**config.mk**
```make
export PLATFORM = asap7
export DESIGN_NAME = exception_controller
export DESIGN_NICKNAME = d
export VERILOG_FILES = /design/src/rtl/exc_pkg.sv /design/src/rtl/irq_pending.sv /design/src/rtl/exception_controller.sv
export SDC_FILE = /design/constraint.sdc
export NUM_CORES = 1
export LEC_CHECK = 0
export BUFFER_PORTS_ARGS = -buffer_cell BUFx4_ASAP7_75t_R
export CAP_MARGIN = 20
export CORE_AREA = 1 1 6.9 8.6
export CORNER = TC
export CTS_CLUSTER_DIAMETER = 40
export DETAILED_ROUTE_END_ITERATION = 10
export DIE_AREA = 0 0 7.9 9.6
export PLACE_DENSITY = 0.73
export SETUP_SLACK_MARGIN = 5.0
export SLEW_MARGIN = 20
export SYNTH_ARGS = -nofsm -noshare
export SYNTH_HDL_FRONTEND = slang
export SYNTH_SLANG_ARGS = --single-unit
export TNS_END_PERCENT = 1
```
**constraint.sdc**
```tcl
# times in ps, capacitances in fF
create_clock -name clk_i -period 250 [get_ports clk_i]
set_input_delay 37.5 -clock clk_i [delete_from_list [all_inputs] [get_ports clk_i]]
set_output_delay 37.5 -clock clk_i [all_outputs]
set_load 3 [all_outputs]
```
**src/rtl/exc_pkg.sv**
```systemverilog
// Shared definitions for the exception controller: FSM states, EStatus cause
// codes and the IRQ cause-code helper.
package exc_pkg;

  typedef enum logic [1:0] {
    StIdle    = 2'd0,
    StRaise   = 2'd1,
    StHandler = 2'd2,
    StReturn  = 2'd3
  } exc_state_e;

  localparam logic [3:0] ES_NONE     = 4'b0000;
  localparam logic [3:0] ES_INVOP    = 4'b0010;
  localparam logic [3:0] ES_MISAL    = 4'b0011;
  localparam logic [3:0] ES_IRQ_BASE = 4'b1000;

  // IRQ i reports as 1iii.
  function automatic logic [3:0] irq_code(input logic [2:0] idx);
    return ES_IRQ_BASE | {1'b0, idx};
  endfunction

endpackage

```
**src/rtl/irq_pending.sv**
```systemverilog
// Edge detection and pending latch for the external interrupt lines, plus a
// lowest-index-first priority encoder over the enabled pending set.
//   clk_i, rst_ni  : clock, async active-low reset
//   irq_req_i      : raw interrupt lines (rising edge sets pending)
//   en_i           : global enable applied to selection only
//   clr_mask_i     : bits to clear (IRQ taken this cycle)
//   sel_idx_o      : index of highest-priority enabled pending IRQ
//   sel_valid_o    : sel_idx_o is meaningful
//   pending_o      : pending register
module irq_pending #(
  parameter int unsigned NIRQ = 4
) (
  input  logic            clk_i,
  input  logic            rst_ni,
  input  logic [NIRQ-1:0] irq_req_i,
  input  logic            en_i,
  input  logic [NIRQ-1:0] clr_mask_i,
  output logic [2:0]      sel_idx_o,
  output logic            sel_valid_o,
  output logic [NIRQ-1:0] pending_o
);

  logic [NIRQ-1:0] irq_prev_q;
  logic [NIRQ-1:0] pending_q, pending_d;

  // A fresh edge on a line being cleared wins, so it stays pending.
  assign pending_d = (pending_q & ~clr_mask_i) | (irq_req_i & ~irq_prev_q);

  always_ff @(posedge clk_i or negedge rst_ni) begin
    if (!rst_ni) begin
      irq_prev_q <= '0;
      pending_q  <= '0;
    end else begin
      irq_prev_q <= irq_req_i;
      pending_q  <= pending_d;
    end
  end

  // Scan high to low so the lowest index overrides.
  always_comb begin
    sel_idx_o   = 3'd0;
    sel_valid_o = 1'b0;
    for (int i = int'(NIRQ) - 1; i >= 0; i--) begin
      if (en_i && pending_q[i]) begin
        sel_idx_o   = 3'(i);
        sel_valid_o = 1'b1;
      end
    end
  end

  assign pending_o = pending_q;

endmodule

```
**src/rtl/exception_controller.sv**
```systemverilog
// Exception/return sequencer for the single-cycle datapath. Prioritises
// synchronous faults over external IRQs, raises exc_o with a cause code,
// waits for exc_ack_i (with timeout), masks new exceptions while in the
// handler and pulses eret_o on ERET.
//   clk_i, rst_ni    : clock, async active-low reset
//   irq_req_i        : external interrupt lines (edge-triggered)
//   irq_en_i         : global IRQ enable (faults are never masked)
//   invalid_op_i     : undefined opcode in current instruction
//   misaligned_i     : misaligned load/store address
//   eret_op_i        : current instruction is ERET
//   exc_ack_i        : datapath has vectored to the handler
//   exc_o            : exception request
//   eret_o           : one-cycle return pulse
//   estatus_o        : cause code
//   irq_ack_o        : one-hot pulse for the IRQ taken
//   in_handler_o     : high while in the handler
//   ack_err_o        : sticky ack-timeout flag
//   dbl_fault_o      : sticky fault-inside-handler flag
module exception_controller
  import exc_pkg::*;
#(
  parameter int unsigned NIRQ        = 4,
  parameter int unsigned ACK_TIMEOUT = 16
) (
  input  logic            clk_i,
  input  logic            rst_ni,
  input  logic [NIRQ-1:0] irq_req_i,
  input  logic            irq_en_i,
  input  logic            invalid_op_i,
  input  logic            misaligned_i,
  input  logic            eret_op_i,
  input  logic            exc_ack_i,
  output logic            exc_o,
  output logic            eret_o,
  output logic [3:0]      estatus_o,
  output logic [NIRQ-1:0] irq_ack_o,
  output logic            in_handler_o,
  output logic            ack_err_o,
  output logic            dbl_fault_o
);

  localparam int unsigned TW = $clog2(ACK_TIMEOUT);

  exc_state_e      state_q;
  logic            exc_q, eret_q, in_handler_q, ack_err_q, dbl_fault_q;
  logic [3:0]      estatus_q;
  logic [NIRQ-1:0] irq_ack_q;
  logic [TW-1:0]   timer_q;

  logic [2:0]      sel_idx;
  logic            sel_valid;
  logic [NIRQ-1:0] pending;
  logic [NIRQ-1:0] sel_onehot;
  logic [NIRQ-1:0] clr_mask;
  logic            take_irq;

  irq_pending #(
    .NIRQ(NIRQ)
  ) u_irq_pending (
    .clk_i      (clk_i),
    .rst_ni     (rst_ni),
    .irq_req_i  (irq_req_i),
    .en_i       (irq_en_i),
    .clr_mask_i (clr_mask),
    .sel_idx_o  (sel_idx),
    .sel_valid_o(sel_valid),
    .pending_o  (pending)
  );

  always_comb begin
    sel_onehot = '0;
    for (int i = 0; i < int'(NIRQ); i++) begin
      sel_onehot[i] = (sel_idx == 3'(i));
    end
  end

  // An IRQ is only taken from idle when no synchronous fault outranks it.
  assign take_irq = (state_q == StIdle) && !invalid_op_i && !misaligned_i && sel_valid;
  assign clr_mask = take_irq ? (sel_onehot & pending) : '0;

  always_ff @(posedge clk_i or negedge rst_ni) begin
    if (!rst_ni) begin
      state_q      <= StIdle;
      exc_q        <= 1'b0;
      eret_q       <= 1'b0;
      estatus_q    <= ES_NONE;
      irq_ack_q    <= '0;
      in_handler_q <= 1'b0;
      ack_err_q    <= 1'b0;
      dbl_fault_q  <= 1'b0;
      timer_q      <= '0;
    end else begin
      irq_ack_q <= '0;
      unique case (state_q)
        StIdle: begin
          if (invalid_op_i) begin
            state_q   <= StRaise;
            exc_q     <= 1'b1;
            estatus_q <= ES_INVOP;
            timer_q   <= '0;
          end else if (misaligned_i) begin
            state_q   <= StRaise;
            exc_q     <= 1'b1;
            estatus_q <= ES_MISAL;
            timer_q   <= '0;
          end else if (take_irq) begin
            state_q   <= StRaise;
            exc_q     <= 1'b1;
            estatus_q <= irq_code(sel_idx);
            timer_q   <= '0;
            irq_ack_q <= sel_onehot;
          end
        end
        StRaise: begin
          if (exc_ack_i) begin
            exc_q        <= 1'b0;
            in_handler_q <= 1'b1;
            state_q      <= StHandler;
          end else if (timer_q == TW'(ACK_TIMEOUT - 1)) begin
            // Abandon the request; a taken IRQ is dropped, not re-pended.
            exc_q     <= 1'b0;
            ack_err_q <= 1'b1;
            estatus_q <= ES_NONE;
            state_q   <= StIdle;
          end else begin
            timer_q <= timer_q + TW'(1);
          end
        end
        StHandler: begin
          if (invalid_op_i || misaligned_i) begin
            dbl_fault_q <= 1'b1;
          end
          if (eret_op_i) begin
            eret_q  <= 1'b1;
            state_q <= StReturn;
          end
        end
        StReturn: begin
          eret_q       <= 1'b0;
          estatus_q    <= ES_NONE;
          in_handler_q <= 1'b0;
          state_q      <= StIdle;
        end
        default: state_q <= StIdle;
      endcase
    end
  end

  assign exc_o        = exc_q;
  assign eret_o       = eret_q;
  assign estatus_o    = estatus_q;
  assign irq_ack_o    = irq_ack_q;
  assign in_handler_o = in_handler_q;
  assign ack_err_o    = ack_err_q;
  assign dbl_fault_o  = dbl_fault_q;

endmodule
```
# == After elaboration in Yosys (flattened, before gate mapping) ==
# Index checks and enable logic that the tools add are counted.
# Widths: inputs -> output; s select.
# totals
ff_bits,27
latch_bits,0
mem_bits_rw,0
romBits,0
in_bits,11
output_inout_bits,13
wordCells,99
n_memories,0
# op_classes
add_sub_neg,1
mul,0
n_div,0
order_cmp,0
eq_ne,14
shifts,0
mux,42
bitwise_logic,7
reduce_logical,24
# op_table
op,count
$mux 4,15
$mux 2,7
$and 4x4->4,3
$pmux 4 s3,1
$mux 1,11
$ne 2x2->1 const B,5
$mux 3,3
$reduce_and 3->1,3
$not 4->4,2
$pmux 2 s4,1
$pmux 4 s2,1
$reduce_and 4->1,2
$logic_and 1x1->1,7
$eq 3x2->1 const B,2
$pmux 1 s2,3
$reduce_and 2->1,3
$reduce_bool 2->1,3
$add 4x1->4 const B,1
$eq 2x2->1 const B,2
$eq 4x4->1 const B,1
$ne 4x4->1 const B,1
$or 4x4->4,1
$eq 3x1->1 const B,1
$logic_not 3->1,1
7 further kinds,8

# == Logic depth before layout (Yosys ltp) ==
# Gate-level depths: netlist of run 1.
# logic_depth
ltp_word,11
depth_mapped,6
depth_no_buf,4

# == By module ==
# From an unflattened synthesis of run 1, not the netlist that was laid out.
# unflattened
cells_unflattened,133
area_unflattened_um2,19.056
# modules_own_cells
module,n_inst,cells_per_inst,area_each_um2,seq_area_each_um2
exception_controller,1,103,14.274,7.203
irq_pending,1,30,4.782,3.033

# == Least setup slack after synthesis of run 1 ==
# Ideal clock, no wire load.
# synth_path
path_type,register to register
from,register state_q[1]
to,register timer_q[3]
setup_time_ps,8.5
t_arrival_ps,237.5
required_time_ps,241.5
slack_ps,4.0
path_stages_with_launch,6
n_path_buf,1
synth_period_minus_slack_ps,246.0
path_cell_list,DFFASRHQNx1 -> AND2x4 -> OA211x2 -> BUFx6f -> OR3x1 -> OA211x2
# synth_via
elab_chain_cells,6
elab_cells_between_ends,11
cone_classes,4 x eq/ne; 1 x mux; 6 x reduce/logical
# synth_rtl
item,line_no,text
start: declaration,exception_controller.sv:44,exc_state_e state_q;
start signal: assignment,exception_controller.sv:83,state_q <= StIdle;
start signal: assignment,exception_controller.sv:97,state_q <= StRaise;
start signal: assignment,exception_controller.sv:102,state_q <= StRaise;
$logic_not 2->1,"exception_controller.sv:78, exception_controller.sv:94",
$logic_and 1x1->1 (3 in series),exception_controller.sv:78,assign take_irq = (state_q == StIdle) && !invalid_op_i && !misaligned_i && sel_valid;
$ne 4x4->1 (no line),n/a,
$reduce_and 4->1 (no line),n/a,
end signal: assignment,exception_controller.sv:126,timer_q <= timer_q + TW'(1);
end: declaration,exception_controller.sv:48,logic [TW-1:0] timer_q;
# Several ways; a longest one is shown, not always the timed one.
# A chain may end at the register's enable or synchronous reset.

# == Worst setup path after layout of run 1 ==
# layout_path
from,register state_q[0]
to,register timer_q[3]
# Same word-level chain as after synthesis.

==> flow_summary.toml, run 1 <==
[critical_path]
required_ps = 298
cp_cell_sequence = "AND2x4 > OA211x2 > OR3x1 > OA211x2"
arrival_ps = 293
rr_worst_depth = 4
critPathMaxStageDelay_ps = 76
crit_top_cell = "OA211x2"
critPathBufInv = 0
crit_type = "register to register"
r2r_end = "timer_q[3]$_DFFE_PN0P_"
r2r_start = "state_q[0]$_DFFE_PN0P_"
setup.worst_path.end_class = "register"
cp-start-kind = "register"
ff2ff_setup_slack_ps = 5
critPathSlowestCell = "DFFASRHQNx1"
cp-startpoint = "state_q[0]$_DFFE_PN0P_"
cp_top_family = "compound AO/OA/AOI/OAI gates"
cp_max_fo = 9

[synth]
synth_warnings = 1
async_flop_share = 1.00
synth-seq-area-share = 0.528
syn_avg_cell_area_um2 = 0.152
syn_inst = 123
ys_types = 27
ys_ff_latch = 26
yosys.area.top_type = "DFFASRHQNx1"
synthTopCellsByArea = "DFFASRHQNx1 53%, INVx1 5.4%, AO21x1 5.2%, NAND2x1 3.7%, OAI21x1 3.7%"
syn-cell-area_um2 = 18.7
ys.flop_type = "DFFASRHQNx1"
synthTopCellsByCount = "26 x DFFASRHQNx1, 23 x INVx1, 11 x AO21x1, 8 x NAND2x1, 6 x OAI21x1"
synth_top_area_frac = 0.528
synth_most_common_cell = "DFFASRHQNx1"

[sta]
min_period_ps = 245
worst_pin_slew_ps = 66.5
fin_hold_ws_ps = 0.0429
setup_tns_ps = 0
clock_skew_ps = 6.96
min_period_over_period = 0.981
max_freq_mhz = 4080
slew_viol_final = 0
hold_violations = 0
slew_headroom = 0.792
setup_viol = 0
rsz0062_at_grt = "true"

[drt]
drt_pass1_iterations = 2
wl_um = 318
wire_per_inst_um = 1.33
drt-initial-drc-count = 38
drc = 0
vias = 1264
vias_per_cell = 5.29
antenna_left = 0

[run_status]
status = "finished clean"

[clocking]
htree_num_levels = 1
cts_tree = "done"
clock_latency_ps = 52
cts_buffers = 3
numClockSinks = 26
clkTransAtPathRegs_ps = 48
clockRootBuffer = "BUFx2"
clock_path_buffers = 2
cts_setup_buffers = 0

[floorplanning]
dieHeight_um = 9.60
pin_count = 24
num_rows = 27
die_x_um = 7.90
die_area_um2 = 75.8
coreArea_um2 = 42.5
start_util = 0.439

[power_and_ir_drop]
ir_drop_uv = 10400
p_leak_nw = 17.2
p_per_area_mw_per_mm2 = 17300

[final_layout]
layout-drive-gt1-share = 0.330
num-nets-final = 197
antennaDiodeCount = 0
area_delta_synth_final_pct = 32.6

[place]
place.gp.congestion = 0.498
port_buffers = 22
hpwl_um = 261

[grt]
grt_pass1_wl_um = 524
grt_pass1_vias = 1281
track_usage = 0.0554
grt_max_degree = 27
grt-ovfl-total = 0

[hold_path]
hold_class = "input pin to async pin"

[run]
maxCapViolations = 0
[timing repair]
item,CTS,global route
hold buffers,5,2
gates resized for setup,0,1
endpoints found under the hold margin,30,2
setup endpoints to repair,0,1
[registers in the layout, indices dropped and copies added (netlist names)]
name / flops
irq_ack_o: 4
ack_err_o: 1
timer_q: 4
dbl_fault_o: 1
estatus_o: 3
u_irq_pending.irq_prev_q: 4
eret_o: 1
u_irq_pending.pending_o: 4
state_q: 2
exc_o: 1
in_handler_o: 1
[worst max path at each step]
stage	end	slack, ps	cells past startpoint
after floorplan	timer_q[3]$_DFFE_PN0P_	6	5
after global placement	timer_q[3]$_DFFE_PN0P_	19	4
after detailed placement	timer_q[3]$_DFFE_PN0P_	17	4
after CTS	timer_q[3]$_DFFE_PN0P_	6	4
after global routing	timer_q[3]$_DFFE_PN0P_	1	4
final	timer_q[3]$_DFFE_PN0P_	5	4
[routing by layer]
layer	vias to the layer above	wire (µm)	track usage
M1	500	-	-
M2	684	103	0.100
M3	65	176	0.128
M4	15	26	0.0182
M5	0	11	0.0212
M6	0	0	0
M7	-	0	0
[placed cells by master, fill, tap and decap left out]
cell	Yosys	layout
AND5x1	2	2
OA21x2	4	4
OAI22x1	1	1
AND4x1	3	3
NOR3x2	0	1
AOI21x1	2	2
NAND2x1	8	8
NOR3x1	2	1
AND2x2	5	5
INVx3	0	1
AND2x4	1	1
OAI21x1	6	6
BUFx3	0	9
AO21x1	11	11
AND3x1	3	3
BUFx4	0	22
NOR2x1	5	5
TIELOx1	1	1
OR4x1	3	3
OR3x1	2	2
BUFx2	2	10
OA211x2	4	4
DFFASRHQNx1	26	26
OR2x2	1	1
INVx1	23	23
TIEHIx1	1	26
OA31x2	2	2
AO31x2	1	1
AOI211x1	1	1
[report_power, final]
part	internal, W	switching [W]
combinational	0.000109	0.000116
clock	0.0000142	0.0000383
sequential	0.000137	0.0000140
[logic make-up after synthesis]
logic type | Yosys count | share of synthesized area
other | 2 | 0.00468
flip-flops | 26 | 0.528
AND/OR/NAND/NOR | 35 | 0.183
buffers and inverters | 28 | 0.0835
AO/OA/AOI/OAI | 32 | 0.201
[through the flow]
| step | total power (W) | util | worst slack [ps] | instances | area, µm² |
|---|---|---|---|---|---|
| after floorplan | 0.000322 | - | 5.86 | 148 | 19.8 |
| after CTS | 0.000428 | 0.576 | 6.13 | 237 | 24.5 |
| final | 0.000429 | 0.582 | 4.71 | 239 | 24.8 |
| after detailed placement | 0.000377 | 0.560 | 16.6 | 228 | 23.8 |
| after global routing | 0.000444 | 0.582 | 1.25 | 239 | 24.8 |
| after global placement | 0.000373 | 0.560 | 18.9 | 228 | 23.8 |
[area by class of cell]
| cell class | instances | area (µm²) |
|---|---|---|
| fill | 230 | 17.8 |
| tap | 54 | 1.57 |
| clock buffer | 3 | 0.219 |
| timing repair buffer | 38 | 3.54 |
| tie | 27 | 1.18 |
| multi-input combinational | 67 | 7.30 |
| clock inverter | 1 | 0.0729 |
| sequential | 26 | 9.86 |
| inverter | 23 | 1.01 |
[worst register-to-register path, stage by stage, from the launching register on]
cell	delay (ps)
DFFASRHQNx1	76
AND2x4	28
OA211x2	55
OR3x1	43
OA211x2	39
Note: power is estimated with default switching activity, not from simulation.
==> run 2: changes to the inputs <==
==> constraint.sdc (replaced) <==
# times in ps, capacitances in fF
create_clock -name clk_i -period 250 [get_ports clk_i]
set_input_delay 50 -clock clk_i [delete_from_list [all_inputs] [get_ports clk_i]]
set_output_delay 50 -clock clk_i [all_outputs]
set_load 3 [all_outputs]
==> run 2 against run 1 <==
Effect of this change:
- final area decreased by 1.0%
- clock skew decreased by 2.2 ps
- final cell count decreased by 0.84%
- sequential share of layout area increased by 0.40 points
- sequential power about the same
- largest cell class unchanged
==> flow_summary.toml, run 2 (same netlist as run 1, synthesis figures left out) <==
[critical_path]
setup.worst_path.end_class = "register"
arrival_ps = 274
crit_type = "register to register"
cp_max_fo = 4
rr_worst_depth = 4
required_ps = 285
cp-start-kind = "register"

[clocking]
htree_num_levels = 1
numClockSinks = 26
cts_buffers = 3
cts_tree = "done"
clockRootBuffer = "BUFx2"
clock_path_buffers = 2
clock_latency_ps = 50
clkTransAtPathRegs_ps = 41
cts_resized = 0

[place]
dp.cells = 229
port_buffers = 22
place_worst_setup_slack_ps = 14.2
hpwl_um = 248
place.gp.congestion = 0.503

[drt]
vias = 1262
drt_pass1_iterations = 2
routedLengthm2_um = 101
vias_per_cell = 5.32
drc = 0
wire_per_inst_um = 1.29
dr_wl_m4_um = 27
m3_length_um = 164
drt-initial-drc-count = 7
wl_um = 306
antenna_left = 0

[sta]
clock_skew_ps = 4.76
worst_pin_slew_ps = 65.5
fin_ws_ps = 11.3
hold_violations = 0
min_period_over_period = 0.955
rsz0062_at_grt = "false"
setup_viol = 0
slew_headroom = 0.795
setup_tns_ps = 0
min_period_ps = 239
max_freq_mhz = 4190
slew_viol_final = 0

[run_status]
status = "finished clean"

[final_layout]
num-nets-final = 196
final_cell_mix = "26 x DFFASRHQNx1, 26 x TIEHIx1, 23 x INVx1"
antennaDiodeCount = 0
layout-drive-gt1-share = 0.317
final_cells = 237
area_delta_synth_final_pct = 31.2

[floorplanning]
die_area_um2 = 75.8
coreArea_um2 = 42.5
num_rows = 27
start_util = 0.439
die_x_um = 7.90
dieHeight_um = 9.60
pin_count = 24

[power_and_ir_drop]
ir_drop_uv = 9760
p_per_area_mw_per_mm2 = 17200
p_leak_nw = 17.2

[grt]
grt_max_degree = 27
grt-ovfl-total = 0
track_usage = 0.0529
grt_pass1_vias = 1181
grt_pass1_wl_um = 499

[hold_path]
hold_class = "input pin to async pin"

[run]
maxCapViolations = 0
[run 2: power by group]
group | switching, W | leakage (nW) | internal, W
Combinational | 0.000113 | 12.5 | 0.000110
Sequential | 0.0000149 | 4.46 | 0.000137
Clock | 0.0000343 | 0.205 | 0.0000126
[run 2: layer usage]
layer,vias to the layer above,GRT usage,share of wire
M1,498,-,-
M2,679,0.0986,0.33
M3,70,0.115,0.54
M4,15,0.0210,0.088
M5,0,0.0235,0.042
M6,0,0,0
M7,-,0,0
[run 2: final timing paths]
| path | to | slack (ps) | startpoint |
|---|---|---|---|
| max in group asynchronous | irq_ack_o[1]$_DFF_PN0_ | 223 | rst_ni |
| hold reg to reg | exc_o$_DFFE_PN0P_ | 54 | exc_o$_DFFE_PN0P_ |
| setup reg to reg | estatus_o[3]$_DFFE_PN0P_ | 11 | timer_q[2]$_DFFE_PN0P_ |
| setup / recovery | estatus_o[3]$_DFFE_PN0P_ | 11 | timer_q[2]$_DFFE_PN0P_ |
| min in group clk_i | u_irq_pending.irq_prev_q[0]$_DFF_PN0_ | 18 | irq_req_i[0] |
| hold / removal | estatus_o[0]$_DFFE_PN0P_ | 2 | rst_ni |
[run 2: cell type report]
cell class | count | area [µm²]
clock buffer | 3 | 0.219
inverter | 23 | 1.01
multi-input combinational | 67 | 7.17
sequential | 26 | 9.86
tap | 54 | 1.57
tie | 27 | 1.18
fill | 234 | 18.0
timing repair buffer | 37 | 3.50
[run 2: timing repair]
action	CTS	global route
hold endpoints to repair	0	4
hold buffers	0	4
setup endpoints to repair	0	1
setup buffers	0	1
[run 2: critical path, stage by stage (launching register included)]
cell and delay (ps):
DFFASRHQNx1 72, OR4x1 52, OA211x2 46, NOR3x1 26
OA21x2 28
[run 2: metrics by stage]
step | hold WS (ps) | cell area, µm² | power [W] | utilization
after CTS | 1.10 | 24.1 | 0.000424 | 0.568
after floorplan | 28.8 | 19.8 | 0.000322 | -
after detailed placement | 57.7 | 23.9 | 0.000380 | 0.562
after global placement | 57.5 | 23.9 | 0.000376 | 0.562
final | 1.82 | 24.5 | 0.000422 | 0.576
after global routing | 0.342 | 24.5 | 0.000438 | 0.576
